File: src/rtl/uart_pkg.sv
// Shared types and constants for the UART receive path.
package uart_pkg;

   typedef enum logic [2:0] {IDLE, START, DATA, PARITY, STOP} rx_state_t;

   // Oversample counter positions within one 16-tick bit cell
   localparam logic [3:0] SAMP_FIRST = 4'd7;
   localparam logic [3:0] SAMP_MID   = 4'd8;
   localparam logic [3:0] SAMP_LAST  = 4'd9;
   localparam logic [3:0] SAMP_END   = 4'd15;

   function automatic logic maj3(input logic a, input logic b, input logic c);
      return (a & b) | (a & c) | (b & c);
   endfunction

endpackage

File: src/rtl/uart_rx_sync.sv
// Multi-flop metastability synchroniser for the asynchronous rx pin; resets to idle-high.
module uart_rx_sync #(
   parameter int SYNC_STAGES = 2
) (
   input  logic clk,
   input  logic reset,
   input  logic async_i,
   output logic sync_o
);

   logic [SYNC_STAGES-1:0] sync_q;

   // Shift the raw pin through the flop chain every clk
   always_ff @(posedge clk) begin
      if (reset) sync_q <= '1;
      else       sync_q <= {sync_q[SYNC_STAGES-2:0], async_i};
   end

   assign sync_o = sync_q[SYNC_STAGES-1];

endmodule

File: src/rtl/uart_rx_sampler.sv
// 16x-oversampling UART receiver with 3-sample majority vote and a read handshake.
module uart_rx_sampler
   import uart_pkg::*;
#(
   parameter int SYNC_STAGES = 2
) (
   input  logic       clk,
   input  logic       reset,
   input  logic       baud_clock,
   input  logic       bit8,
   input  logic       parity_en,
   input  logic       odd_n_even,
   input  logic       rx,
   input  logic       read_rx_byte,
   output logic [7:0] rx_byte,
   output logic       rx_ready,
   output logic       parity_err,
   output logic       framing_err,
   output logic       overflow,
   output logic       rx_idle
);

   rx_state_t  state_q, state_d;
   logic       rx_s;
   logic [3:0] samp_cnt_q;
   logic [1:0] samp_q;          // samples taken at SAMP_FIRST and SAMP_MID
   logic [2:0] bit_cnt_q;
   logic [7:0] data_q;
   logic       bit8_q, pen_q, odd_q;
   logic       perr_q;
   logic       armed_q;
   logic [7:0] rx_byte_q;
   logic       rx_ready_q, parity_err_q, framing_err_q, overflow_q;

   uart_rx_sync #(.SYNC_STAGES(SYNC_STAGES)) u_sync (
      .clk     (clk),
      .reset   (reset),
      .async_i (rx),
      .sync_o  (rx_s)
   );

   logic at_last, at_end, vote, last_bit, start_det, commit;
   assign at_last   = (samp_cnt_q == SAMP_LAST);
   assign at_end    = (samp_cnt_q == SAMP_END);
   assign vote      = maj3(samp_q[1], samp_q[0], rx_s);
   assign last_bit  = bit8_q ? (bit_cnt_q == 3'd7) : (bit_cnt_q == 3'd6);
   assign start_det = baud_clock && (state_q == IDLE) && !rx_s && armed_q;
   assign commit    = baud_clock && (state_q == STOP) && at_last;

   // FSM state register
   always_ff @(posedge clk) begin
      if (reset) state_q <= IDLE;
      else       state_q <= state_d;
   end

   // FSM next-state: decisions at the vote point, bit-cell moves at the cell end
   always_comb begin
      state_d = state_q;
      if (baud_clock) begin
         unique case (state_q)
            IDLE:   if (!rx_s && armed_q) state_d = START;
            START:  if (at_last && vote) state_d = IDLE;
                    else if (at_end)     state_d = DATA;
            DATA:   if (at_end && last_bit) state_d = pen_q ? PARITY : STOP;
            PARITY: if (at_end) state_d = STOP;
            STOP:   if (at_last) state_d = IDLE;
            default: state_d = IDLE;
         endcase
      end
   end

   // FSM outputs
   always_comb begin
      rx_idle = (state_q == IDLE);
   end

   // Oversampling, data assembly, parity and break-arming; all gated by the baud tick
   always_ff @(posedge clk) begin
      if (reset) begin
         samp_cnt_q <= '0;
         samp_q     <= '0;
         bit_cnt_q  <= '0;
         data_q     <= '0;
         bit8_q     <= 1'b0;
         pen_q      <= 1'b0;
         odd_q      <= 1'b0;
         perr_q     <= 1'b0;
         armed_q    <= 1'b1;
      end else if (baud_clock) begin
         samp_cnt_q <= (state_q == IDLE) ? 4'd0 : samp_cnt_q + 4'd1;
         if (samp_cnt_q == SAMP_FIRST || samp_cnt_q == SAMP_MID)
            samp_q <= {samp_q[0], rx_s};
         if (start_det) begin
            // Frame format is frozen for the whole frame at start
            bit8_q    <= bit8;
            pen_q     <= parity_en;
            odd_q     <= odd_n_even;
            data_q    <= '0;
            bit_cnt_q <= '0;
            perr_q    <= 1'b0;
         end
         if (state_q == DATA && at_last) data_q[bit_cnt_q] <= vote;
         if (state_q == DATA && at_end && !last_bit) bit_cnt_q <= bit_cnt_q + 3'd1;
         if (state_q == PARITY && at_last) perr_q <= ((^data_q) ^ vote) != odd_q;
         // A low stop bit disarms start detection until the line returns high
         if (commit && !vote) armed_q <= 1'b0;
         else if (rx_s)       armed_q <= 1'b1;
      end
   end

   // Output byte register and consumer handshake; a commit beats a same-cycle read
   always_ff @(posedge clk) begin
      if (reset) begin
         rx_byte_q     <= '0;
         rx_ready_q    <= 1'b0;
         parity_err_q  <= 1'b0;
         framing_err_q <= 1'b0;
         overflow_q    <= 1'b0;
      end else if (commit) begin
         rx_byte_q     <= data_q;
         rx_ready_q    <= 1'b1;
         parity_err_q  <= pen_q & perr_q;
         framing_err_q <= ~vote;
         if (rx_ready_q && !read_rx_byte) overflow_q <= 1'b1;
      end else if (read_rx_byte && rx_ready_q) begin
         rx_ready_q    <= 1'b0;
         parity_err_q  <= 1'b0;
         framing_err_q <= 1'b0;
         overflow_q    <= 1'b0;
      end
   end

   assign rx_byte     = rx_byte_q;
   assign rx_ready    = rx_ready_q;
   assign parity_err  = parity_err_q;
   assign framing_err = framing_err_q;
   assign overflow    = overflow_q;

endmodule
File: config.mk
export PLATFORM = asap7
export DESIGN_NAME = uart_rx_sampler
export DESIGN_NICKNAME = d
export VERILOG_FILES = /design/src/rtl/uart_pkg.sv /design/src/rtl/uart_rx_sync.sv /design/src/rtl/uart_rx_sampler.sv
export SDC_FILE = /design/constraint.sdc
export NUM_CORES = 1
export LEC_CHECK = 0
export CORE_ASPECT_RATIO = 1.4
export CORE_UTILIZATION = 45
export CORNER = BC
export DETAILED_ROUTE_END_ITERATION = 8
export DONT_BUFFER_PORTS = 1
export HOLD_SLACK_MARGIN = 6.0
export PLACE_DENSITY_LB_ADDON = 0.05
export SYNTH_ARGS = -nofsm -noshare
export SYNTH_HDL_FRONTEND = slang
export SYNTH_SLANG_ARGS = --single-unit
File: constraint.sdc
# times in ps, capacitances in fF
create_clock -name clk -period 210 [get_ports clk]
set_clock_uncertainty 15 [all_clocks]
set_input_delay 42 -clock clk [delete_from_list [all_inputs] [get_ports clk]]
set_output_delay 42 -clock clk [all_outputs]
set_load 5 [all_outputs]
**Word-level counts from Yosys, hierarchy flattened**

Cells that the tools add are included.

- Register bits: 39
- Output and inout port bits: 13
- Logic and storage cells: 108

- Add/sub/neg operators: 2
- Order comparisons: 2
- Equality and inequality tests: 17
- Multiplexer cells: 29
- Bitwise gates (word level): 8
- Reductions and logical operators: 34

Operators with widths:

| kind | count |
|---|---|
| 8-bit 2-to-1 mux | 4 |
| 3-bit 2-to-1 mux | 9 |
| 1-bit logical AND | 16 |
| 3-bit one-hot mux with 5 select lines | 1 |
| 4-bit == test, second input constant | 3 |
| 1-bit 2-to-1 mux | 12 |
| 2-bit AND reduction | 6 |
| 3-bit == test, second input constant | 3 |
| 8-bit bitwise mux | 1 |
| 2-bit nonzero test | 4 |
| 8-bit parity | 1 |
| 3-bit by 2-bit == test with 1-bit output, second input constant | 2 |
| 2-bit != test, second input constant | 3 |
| 6-bit AND reduction | 1 |
| 4-bit by 1-bit adder with 4-bit output, second input constant | 1 |
| 1-bit AND | 4 |
| 4-bit by 3-bit == test with 1-bit output, second input constant | 1 |
| 1-bit logical NOT | 4 |
| 3-bit by 4-bit less-than comparator with 1-bit output, second input constant | 1 |
| 4-bit 2-to-1 mux | 1 |
| 2-bit by 1-bit != test with 1-bit output, second input constant | 2 |
| 3-bit by 1-bit adder with 3-bit output, second input constant | 1 |
| 1-bit demux with 3-bit select | 1 |
| 3-bit by 1-bit == test with 1-bit output, second input constant | 1 |
| 8 further kinds | 9 |

**Depth between registers and ports, before layout**

Gate-level depths: netlist of the first run.

- Word-level depth: 9
- Depth in mapped cells: 8
- Depth with buffers taken out: 6

**Hierarchy**

From an unflattened synthesis of the first run, not the netlist that was laid out.

- Cells, all modules: 250
- Area total of the unflattened synthesis: 32.586 sq um

By module, submodules not included:

| module | instances | cells an instance | area an instance (sq um) |
|---|---|---|---|
| uart_rx_sampler | 1 | 244 | 31.741 |
| uart_rx_sync | 1 | 6 | 0.846 |

**Worst setup path after synthesis of the first run**

OpenSTA, ideal clock, no wires.

- Kind: reg2reg
- Start: register samp_cnt_q[1]
- End: register rx_byte_q[4] (netlist: rx_byte[4])
- Library setup time: 15.2 ps
- Arrival time: 174.0 ps
- Setup slack: 5.8 ps
- Stages on the path, launching flop included: 8
- Path buffers: 2
- Cell sequence: DFFHQNx1 BUFx6f NAND2x1 NOR2x1 AND5x2 BUFx6f NAND2x1 OA211x2

- Word-level cells in the longest chain between the ends: 2

RTL lines:

| what | line | source |
|---|---|---|
| start, declared | uart_rx_sampler.sv:25 | `logic [3:0] samp_cnt_q;` |
| start signal, assigned | uart_rx_sampler.sv:90 | `samp_cnt_q <= (state_q == IDLE) ? 4'd0 : samp_cnt_q + 4'd1;` |
| 4-bit == test | uart_rx_sampler.sv:43 | `assign at_last = (samp_cnt_q == SAMP_LAST);` |
| 1-bit logical AND | uart_rx_sampler.sv:48 | `assign commit = baud_clock && (state_q == STOP) && at_last;` |
| end signal, assigned | uart_rx_sampler.sv:120 | `rx_byte_q <= data_q;` |
| end, declared | uart_rx_sampler.sv:32 | `logic [7:0] rx_byte_q;` |

Every way passes these cells.
A chain may end at the register's enable or synchronous reset.

**Worst setup path in the final report of the first run**

- Start: register state_q[1]
- End: output port rx_idle

- Word-level cells in the longest chain between the ends: 1

RTL lines:

| what | line | source |
|---|---|---|
| start, declared | uart_rx_sampler.sv:23 | `rx_state_t state_q, state_d;` |
| start signal, assigned | uart_rx_sampler.sv:53 | `else state_q <= state_d;` |
| 3-bit logical NOT | uart_rx_sampler.sv:74 | `rx_idle = (state_q == IDLE);` |
| end, declared | uart_rx_sampler.sv:20 | `output logic rx_idle` |

Every way passes these cells.

==> impl_metrics.yaml, run 1 <==
sta:
  slew_violations: 0
  relSlewSlack_pct: 73.6
  min_period_ps: 206
  max_freq_mhz: 4840
  fin_crit_sh_pct: 98.3
  tightest_slew_ps: 84.4
  rsz0062_at_grt: "yes"
  setup_viol: 0
  finalHoldViolCount: 0
clock_tree:
  cts_buffers: 5
  clockBufferDepth: 2
  clkSinkCount: 39
  cts-root-buf: "BUFx2"
  insertion_delay_ps: 40
  htree_levels: 2
  tritoncts: "done"
  path_clk_slew_ps: 27
die:
  die_h_um: 11.9
  core_sq_um: 68.8
  die_w_um: 9.10
  die_area_sq_um: 109
  io_pins: 21
  start_util_pct: 46.2
  num_rows: 36
synthesis:
  ys_ff_latch: 39
  yosys.area.top_type: "DFFHQNx1"
  synth_top_area_share_pct: 35.8
  synth_cell_types: 32
  ys_warn_count: 1
  netlist_instances: 245
  syn_area_sq_um: 31.8
  ys_top_cells_by_area: "DFFHQNx1, OA211x2, NAND2x1"
  seq_area_frac_synth_pct: 35.8
  syn_area_per_cell_sq_um: 0.130
  syn_nets: 253
final_layout:
  seqCellArea_sq_um: 11.4
  layout.nets: 289
  mostFrequentLayoutCell: "DFFHQNx1"
  final_util_pct: 53.3
  fin_area_sq_um: 36.7
  antennaDiodeCount: 0
  fill_cells: 374
  areaGrowthSynthToFinish_pct: 15.3
  final_layout_size_suffix_gt1_share_pct: 41.1
  multi_input_area_sq_um: 17.6
  layout_common_cells: "DFFHQNx1, INVx1, BUFx2, BUFx3"
placement:
  portBuffers: 0
  gp_congestion: 0.523
  place_area_sq_um: 34.1
  dp_hpwl_um: 444
global_route:
  grt_use_total_pct: 7.21
  grt_pass1_vias: 2210
  grt_pass1_wl_um: 983
  grt_max_degree: 18
  overflow: 0
setup_path:
  crit_family: "buffers and inverters"
  critPathRequiredTime_ps: 153
  path_max_fanout: 4
  path_cells: "BUFx3 -> NAND3x2 -> INVx2 -> BUFx6f"
  worst_path_max_delay_cell: "DFFHQNx1"
  critPathKind: "flip-flop to primary output"
  reg2regPathDepth: 5
  startpoint_type: "flip-flop"
  cpPeakStageDelay_ps: 42
  end_kind: "primary output"
  reg2reg_slack_ps: 5
  rr_startpoint: "samp_cnt_q[2]$_SDFFE_PP0P_"
  critPathBufInv: 3
  critPathArrivalTime_ps: 149
  r2r_end: "framing_err$_SDFFE_PP0P_"
min_path:
  hold_depth: 3
  worstHoldPathType: "input port to flip-flop"
  min_to: "perr_q$_SDFFE_PP0P_"
  min_from: "reset"
pwr:
  ir_drop_uv: 2990
  p_per_area_mw_per_mm2: 12900
  p_leak_nw: 25.1
route:
  ant_nets: 0
  viasPerCell: 6.45
  firstDrtPassIters: 3
  drt-initial-drc-count: 47
  num_vias: 2284
  wl_per_cell_um: 1.76
  routed_wirelength_um: 624
  drcViolationCount: 0
status:
  status: "finished, final reports clean"
run:
  cap_violations: 0
layout make-up:
cell class	count	share of cell area [%]
Multi-Input combinational cell	161	48.1
Sequential cell	39	31.1
Timing Repair Buffer	44	9.86
Tap cell	72	5.73
Inverter	30	3.62
Clock buffer	6	1.19
Clock inverter	2	0.398
logic make-up (layout without fill, tap and decap cells):
kind of cell             count (synthesis)  in the layout  share of synthesized area [%]
XOR/XNOR                                 9              9                           4.54
AO/OA/AOI/OAI                           57             57                           20.9
adder cells (fa/ha/maj)                  2              2                          0.825
flip-flops                              39             39                           35.8
AND/OR/NAND/NOR                         93             93                           29.2
buffers and inverters                   45             82                           8.80
worst min-delay path, stage by stage:
cell and delay [ps]:
OR3x1 10, NOR2x1 6, OR3x1 18
registers in the layout, summed over array words and instances (netlist names):
signal	cells
armed_q	1
bit8_q	1
perr_q	1
framing_err	1
rx_ready	1
odd_q	1
rx_byte	8
samp_cnt_q	4
overflow	1
data_q	8
bit_cnt_q	3
u_sync.sync_q	2
pen_q	1
parity_err	1
state_q	3
samp_q	2
report_power, final:
group | internal [mW] | total, mW | leakage (nW) | switching (mW)
logic | 0.0210 | 0.0461 | 18.3 | 0.0251
registers | 0.282 | 0.284 | 6.42 | 0.00265
clock network | 0.0438 | 0.142 | 0.359 | 0.0985
total | 0.347 | 0.473 | 25.1 | 0.126
repair_timing:
| item | in CTS | in global routing |
|---|---|---|
| pin swaps | 1 | 6 |
| endpoints found under the hold margin | 19 | 8 |
| endpoints found under the setup margin | 1 | 6 |
| resized for setup | 2 | 3 |
| setup buffers | 4 | 1 |
| hold buffers | 16 | 4 |
synthesized netlist by cell type:
master,number
AND2x2,8
AND3x1,11
AND4x1,10
AND5x1,2
AND5x2,1
AO21x1,8
AO221x1,1
AO32x1,2
AOI211x1,5
AOI21x1,5
BUFx2,5
BUFx3,6
BUFx6f,4
DFFHQNx1,39
INVx1,29
INVx2,1
MAJx2,2
NAND2x1,18
NAND3x2,1
NOR2x1,13
NOR3x1,3
OA211x2,18
OA21x2,13
OA31x2,1
OAI21x1,4
OR2x2,6
OR2x6,1
OR3x1,9
OR4x1,5
OR5x1,5
XNOR2x2,8
XOR2x2,1
routing by layer:
| metal | up-vias | share of wire [%] | track usage, % | routed length, um |
|---|---|---|---|---|
| M2 | 1228 | 35 | 13.3 | 216 |
| M5 | 0 | 3.7 | 2.62 | 23 |
| M1 | 927 | - | - | - |
| M6 | 0 | 0 | 0 | 0 |
| M7 | - | 0 | 0 | 0 |
| M3 | 113 | 54 | 16.7 | 340 |
| M4 | 16 | 6.9 | 2.12 | 43 |
through the flow:
stage	TNS [ps]	total power, mW	worst slack, ps	hold slack [ps]	cells
after global placement	0	0.330	3.34	15.9	321
final	0	0.473	3.57	9.58	354
after global routing	-3.67	0.484	-3.25	7.40	354
after CTS	0	0.469	0.981	-21.9	349
after floorplan	0	0.329	5.78	15.4	245
after detailed placement	0	0.330	0.214	16.2	321
worst max path at each step:
| stage | start | to | slack (ps) | cells after the start |
|---|---|---|---|---|
| global route | state_q[1]$_SDFFE_PP0P_ | rx_idle | -3 | 4 |
| global placement | samp_cnt_q[2]$_SDFFE_PP0P_ | framing_err$_SDFFE_PP0P_ | 3 | 5 |
| CTS | state_q[1]$_SDFFE_PP0P_ | rx_idle | 1 | 4 |
| floorplan | samp_cnt_q[1]$_SDFFE_PP0P_ | rx_byte[4]$_SDFFE_PP0P_ | 6 | 7 |
| finish | state_q[1]$_SDFFE_PP0P_ | rx_idle | 4 | 4 |
| detailed placement | state_q[2]$_SDFFE_PP0P_ | state_q[0]$_SDFFE_PP0P_ | 0.2 | 5 |
Power figures use the tool's default switching activity.
==> run 2, diff against run 1 <==
--- a/config.mk
+++ b/config.mk
@@ -12,6 +12,7 @@
 export DONT_BUFFER_PORTS = 1
 export HOLD_SLACK_MARGIN = 6.0
 export PLACE_DENSITY_LB_ADDON = 0.05
+export SLEW_MARGIN = 20
 export SYNTH_ARGS = -nofsm -noshare
 export SYNTH_HDL_FRONTEND = slang
 export SYNTH_SLANG_ARGS = --single-unit
==> constraint.sdc (replaced) <==
# times in ps, capacitances in fF
create_clock -name clk -period 220 [get_ports clk]
set_clock_uncertainty 15 [all_clocks]
set_input_delay 44 -clock clk [delete_from_list [all_inputs] [get_ports clk]]
set_output_delay 44 -clock clk [all_outputs]
set_load 5 [all_outputs]
==> run 2 against run 1 <==
  * Count of clock-buffer cells in the layout is 1 higher
  * Worst hold slack worse by 2.4 ps
  * Global-route usage is 0.30 points lower
  * Final cell count is 4.2% lower
  * Total power is 1.7% higher
  * Via count is 4.4% lower
  * Setup slack better by 5.5 ps
  * Register-to-register slack better by 7 ps
  * Final area is 2.7% lower
  * Utilization is 1.5 points lower
  * Largest cell class unchanged
  * Largest power group unchanged
==> impl_metrics.yaml, run 2 (synthesis gave the netlist of run 1 again) <==
status:
  status: "finished, final reports clean"
route:
  viasPerCell: 6.44
  m4_wirelength_um: 37
  ant_nets: 0
  drcViolationCount: 0
  firstDrtPassIters: 3
  routed_wirelength_um: 575
  wl_per_cell_um: 1.70
  num_vias: 2184
  m3_wirelength_um: 293
  wl_m2_um: 226
  drt-initial-drc-count: 39
setup_path:
  reg2reg_slack_ps: 12
  critPathBufInv: 3
  end_kind: "primary output"
  critPathArrivalTime_ps: 152
  critPathRequiredTime_ps: 161
  worst_path_max_delay_cell: "DFFHQNx1"
  critPathKind: "flip-flop to primary output"
  path_cells: "BUFx6f -> NAND3x2 -> INVx2 -> BUFx3"
  cpPeakStageDelay_ps: 45
  startpoint_type: "flip-flop"
  crit_family: "buffers and inverters"
  path_max_fanout: 9
clock_tree:
  clockBufferDepth: 2
  insertion_delay_ps: 40
  tritoncts: "done"
  path_clk_slew_ps: 28
  htree_levels: 2
  clkSinkCount: 39
  cts_buffers: 5
  cts-root-buf: "BUFx2"
die:
  start_util_pct: 46.2
  die_area_sq_um: 109
  num_rows: 36
  io_pins: 21
  core_sq_um: 68.8
  die_w_um: 9.10
  die_h_um: 11.9
final_layout:
  layout_common_cells: "DFFHQNx1, INVx1, NAND2x1, OA211x2, BUFx3"
  mostFrequentLayoutCell: "DFFHQNx1"
  layout.nets: 274
  final_util_pct: 51.9
  areaGrowthSynthToFinish_pct: 12.2
  multi_input_area_sq_um: 17.6
  fill_cells: 369
  final_layout_size_suffix_gt1_share_pct: 37.1
  seqCellArea_sq_um: 11.4
  antennaDiodeCount: 0
pwr:
  power_frac_comb_pct: 8.4
  p_switching_mw: 0.120
  ir_drop_uv: 3310
  total_power_mw: 0.481
  power.share.clock_pct: 35.3
  power_switching_share_pct: 24.9
  p_int_mw: 0.361
  p_per_area_mw_per_mm2: 13500
  seqPwrFrac_pct: 56.3
  p_leak_nw: 23.7
run:
  cap_violations: 0
placement:
  gp_congestion: 0.526
  dp_hpwl_um: 419
  portBuffers: 0
sta:
  min_period_ps: 211
  relSlewSlack_pct: 70.6
  max_freq_mhz: 4740
  slew_violations: 0
  fin_crit_sh_pct: 95.9
  setup_viol: 0
  setup_tns_ps: 0
  tightest_slew_ps: 93.9
  finalHoldViolCount: 0
  rsz0062_at_grt: "no"
global_route:
  grt_pass1_wl_um: 935
  grt_pass1_vias: 2028
  grt_max_degree: 22
  grt_use_total_pct: 6.92
  overflow: 0
min_path:
  worstHoldPathType: "input port to flip-flop"
-- run 2: per-layer routing --
metal  global-route usage [%]  up-vias  part of all wire [%]
M1                          -      897                     -
M2                       14.2     1182                    39
M3                       14.9       89                    51
M4                       1.96       16                   6.4
M5                       2.38        0                   3.0
M6                          0        0                     0
M7                          0        -                     0
-- run 2: area by class of cell --
type | instances | share of cell area, %
repair buffers | 29 | 6.83
clock inverters | 1 | 0.204
clock buffers | 7 | 2.00
flip-flops and latches | 39 | 31.9
well taps | 72 | 5.89
inverters | 30 | 3.72
multi-input cells | 161 | 49.4
-- run 2: tightest hold or removal path, stage by stage --
cell	delay, ps
BUFx2	11
OA21x2	15
NOR2x1	6
-- run 2: power by group through the flow --
stage	clock network (mW)	logic, mW	registers [mW]
floorplan	0	0.0327	0.281
finish	0.170	0.0403	0.271
global placement	0	0.0323	0.282
CTS	0.171	0.0384	0.271
detailed placement	0	0.0325	0.282
global route	0.179	0.0421	0.271
-- run 2: what timing repair did --
action                     CTS  global route
hold buffers                 9             2
setup buffers                0             3
setup endpoints to repair    1             1
resized for setup            1             0
hold endpoints to repair    19             2
pin swaps                    0             1
-- run 2: worst paths after layout --
kind,to,startpoint,depth (start not counted)
max reg2reg,parity_err$_SDFFE_PP0P_,samp_cnt_q[1]$_SDFFE_PP0P_,5
min reg2reg,u_sync.sync_q[1]$_SDFF_PP1_,u_sync.sync_q[0]$_SDFF_PP1_,1
max,rx_idle,state_q[1]$_SDFFE_PP0P_,4
min,overflow$_SDFFE_PP0P_,read_rx_byte,3
-- run 2: through the flow --
stage	instance area (sq um)	worst slack [ps]	std cells	hold WS, ps
after floorplan	31.8	15.8	245	15.4
after global placement	33.8	16.3	317	15.7
after detailed placement	33.8	14.3	317	15.6
after CTS	35.3	3.82	334	6.40
after global routing	35.7	3.75	339	6.50
final	35.7	9.06	339	7.23
==> run 3, diff against run 2 <==
--- a/config.mk
+++ b/config.mk
@@ -5,12 +5,14 @@
 export SDC_FILE = /design/constraint.sdc
 export NUM_CORES = 1
 export LEC_CHECK = 0
+export ABC_AREA = 1
 export CORE_ASPECT_RATIO = 1.4
 export CORE_UTILIZATION = 45
 export CORNER = BC
 export DETAILED_ROUTE_END_ITERATION = 8
 export DONT_BUFFER_PORTS = 1
 export HOLD_SLACK_MARGIN = 6.0
+export MAX_ROUTING_LAYER = M5
 export PLACE_DENSITY_LB_ADDON = 0.05
 export SLEW_MARGIN = 20
 export SYNTH_ARGS = -nofsm -noshare
==> run 3 against run 2 <==
  * Sequential power about the same
  * Maximum frequency down 1.6%
  * Sequential cell count unchanged
  * Final cell count up 3.5%
  * Via count down 3.3%
  * Critical path depth down 1
  * Final area up 2.1%
  * Wire length up 3.0%
  * First-iteration DRC count down 54%
  * Sequential share of layout area down 0.58 points
  * Register-to-register slack better by 3 ps
  * Utilization down 1.1 points
  * Critical path type unchanged
  * Critical endpoint unchanged
  * Largest cell class unchanged
  * Largest power group unchanged
==> impl_metrics.yaml, run 3 <==
setup_path:
  critPathKind: "flip-flop to primary output"
  critPathArrivalTime_ps: 155
  crit_family: "flip-flops"
  end_kind: "primary output"
  worst_path_max_delay_cell: "DFFHQNx2"
  critPathBufInv: 2
  path_max_fanout: 5
  startpoint_type: "flip-flop"
  critPathRequiredTime_ps: 161
  cpPeakStageDelay_ps: 59
  path_cells: "NAND3x2 -> INVx6 -> BUFx3"
sta:
  fin_hold_ws_ps: 10.0
  fin_crit_sh_pct: 97.4
  setup_tns_ps: 0
  rsz0062_at_grt: "no"
  min_period_ps: 214
  tightest_slew_ps: 108
  setup_viol: 0
  finalHoldViolCount: 0
  max_freq_mhz: 4670
  relSlewSlack_pct: 66.4
  slew_violations: 0
die:
  start_util_pct: 45.9
  die_area_sq_um: 112
  num_rows: 37
  io_pins: 21
  die_h_um: 12.1
  core_sq_um: 71.7
  die_w_um: 9.23
global_route:
  grt_pass1_wl_um: 974
  overflow: 0
  grt_max_degree: 23
  grt_use_total_pct: 8.89
  grt_pass1_vias: 2034
synthesis:
  synth.most_common_cell: "DFFHQNx1"
  seq_area_frac_synth_pct: 34.5
  synth_top_area_share_pct: 34.5
  yosys.area.top_type: "DFFHQNx1"
  synth_commonest_cells: "DFFHQNx1, AOI21x1, NAND2x1, INVx1, NOR2x1"
  synthArstFlopShare_pct: 0
  ys_ff_latch: 39
  ys_warn_count: 1
  synthFlopType: "DFFHQNx1"
  ys_top_cells_by_area: "DFFHQNx1, AOI21x1, NAND2x1"
  syn_area_sq_um: 32.9
  synth_cell_types: 31
  syn_area_per_cell_sq_um: 0.127
  syn_nets: 268
  netlist_instances: 260
pwr:
  p_per_area_mw_per_mm2: 13400
  ir_drop_uv: 3640
  p_leak_nw: 23.2
final_layout:
  seqCellArea_sq_um: 11.4
  antennaDiodeCount: 0
  final_layout_size_suffix_gt1_share_pct: 31.0
  layout.nets: 284
  fin_area_sq_um: 36.4
  mostFrequentLayoutCell: "DFFHQNx1"
  multi_input_area_sq_um: 18.9
  areaGrowthSynthToFinish_pct: 10.6
  layout_common_cells: "DFFHQNx1, AOI21x1, NAND2x1, INVx1, NOR2x1"
  fill_cells: 393
clock_tree:
  insertion_delay_ps: 41
  tritoncts: "done"
  path_clk_slew_ps: 29
  htree_levels: 2
  clkSinkCount: 39
  clockBufferDepth: 2
  cts-root-buf: "BUFx2"
  cts_buffers: 5
placement:
  gp_congestion: 0.541
  place_area_sq_um: 34.6
  dp_hpwl_um: 454
  portBuffers: 0
status:
  status: "finished, final reports clean"
route:
  drcViolationCount: 0
  drt-initial-drc-count: 18
  viasPerCell: 6.02
  wl_per_cell_um: 1.69
  num_vias: 2112
  routed_wirelength_um: 592
  firstDrtPassIters: 3
  ant_nets: 0
run:
  cap_violations: 0
min_path:
  worstHoldPathType: "input port to flip-flop"
run 3: cell types whose count changed in the layout (fill, tap and decap cells not counted), moves of 5 or more:
cell	before	now
OR5x1	5	0
XNOR2x2	8	1
INVx2	1	6
AOI21x1	5	33
XOR2x2	1	8
NOR2x1	13	22
OR3x1	9	2
AOI211x1	5	0
AO21x1	8	17
OAI21x1	4	12
NAND2x1	18	26
OA211x2	18	5
BUFx3	17	7
AND4x1	10	2
run 3: worst min-delay path: cells and delay by family:
kind	cells	cell delay (ps)
compound gates	1	16
simple gates	1	7
buf+inv	1	12
run 3: logic make-up after synthesis:
logic type	count (synthesis)	synth area share, %
DFF	39	34.5
and+or+nand+nor	89	26.7
buffers and inverters	43	8.10
AOI/OAI and AO/OA	80	26.3
xor gates and xnor gates	9	4.38
run 3: area by class of cell:
cell class / count / area share [%]
inverter: 34 / 4.80
timing repair buffer: 18 / 3.88
clock buffer: 7 / 1.96
clock inverter: 1 / 0.200
multi-input combinational: 178 / 51.9
tap: 74 / 5.92
sequential: 39 / 31.3
run 3: metal layers:
layer | global-route usage, % | wire [um] | share of wire, %
M2 | 13.3 | 230 | 39
M3 | 15.4 | 319 | 54
M4 | 2.02 | 26 | 4.4
M5 | 2.09 | 15 | 2.5
M6 | - | 0 | 0
M7 | - | 0 | 0
run 3: what timing repair did:
action,4_1_cts,5_1_grt
endpoints found under the hold margin,31,2
endpoints found under the setup margin,1,1
resized for setup,2,1
setup buffers,0,2
hold buffers,9,2
run 3: final timing paths:
check | start | to | slack [ps] | cells after the start
worst max register to register | state_q[1]$_SDFFE_PP0P_ | data_q[1]$_SDFFE_PP0P_ | 15 | 8
worst max-delay path | state_q[2]$_SDFFE_PP0P_ | rx_idle | 6 | 3
worst min-delay path | read_rx_byte | rx_ready$_SDFFE_PP0P_ | 10 | 3
worst min register to register | u_sync.sync_q[0]$_SDFF_PP1_ | u_sync.sync_q[1]$_SDFF_PP1_ | 14 | 1
run 3: through the flow:
| stage | util (%) | power, mW | setup slack [ps] | instances |
|---|---|---|---|---|
| after floorplan | - | 0.321 | 18.9 | 260 |
| after global placement | 48.2 | 0.318 | 16.9 | 330 |
| after detailed placement | 48.2 | 0.318 | 16.0 | 330 |
| after CTS | 50.3 | 0.488 | 0.398 | 347 |
| after global routing | 50.8 | 0.500 | 0.413 | 351 |
| final | 50.8 | 0.489 | 5.73 | 351 |
run 3: where the power goes:
group | switching (mW) | leakage [nW] | internal [mW] | total, mW
logic | 0.0285 | 16.2 | 0.0170 | 0.0455
registers | 0.00301 | 6.47 | 0.269 | 0.272
clock network | 0.0962 | 0.582 | 0.0752 | 0.171
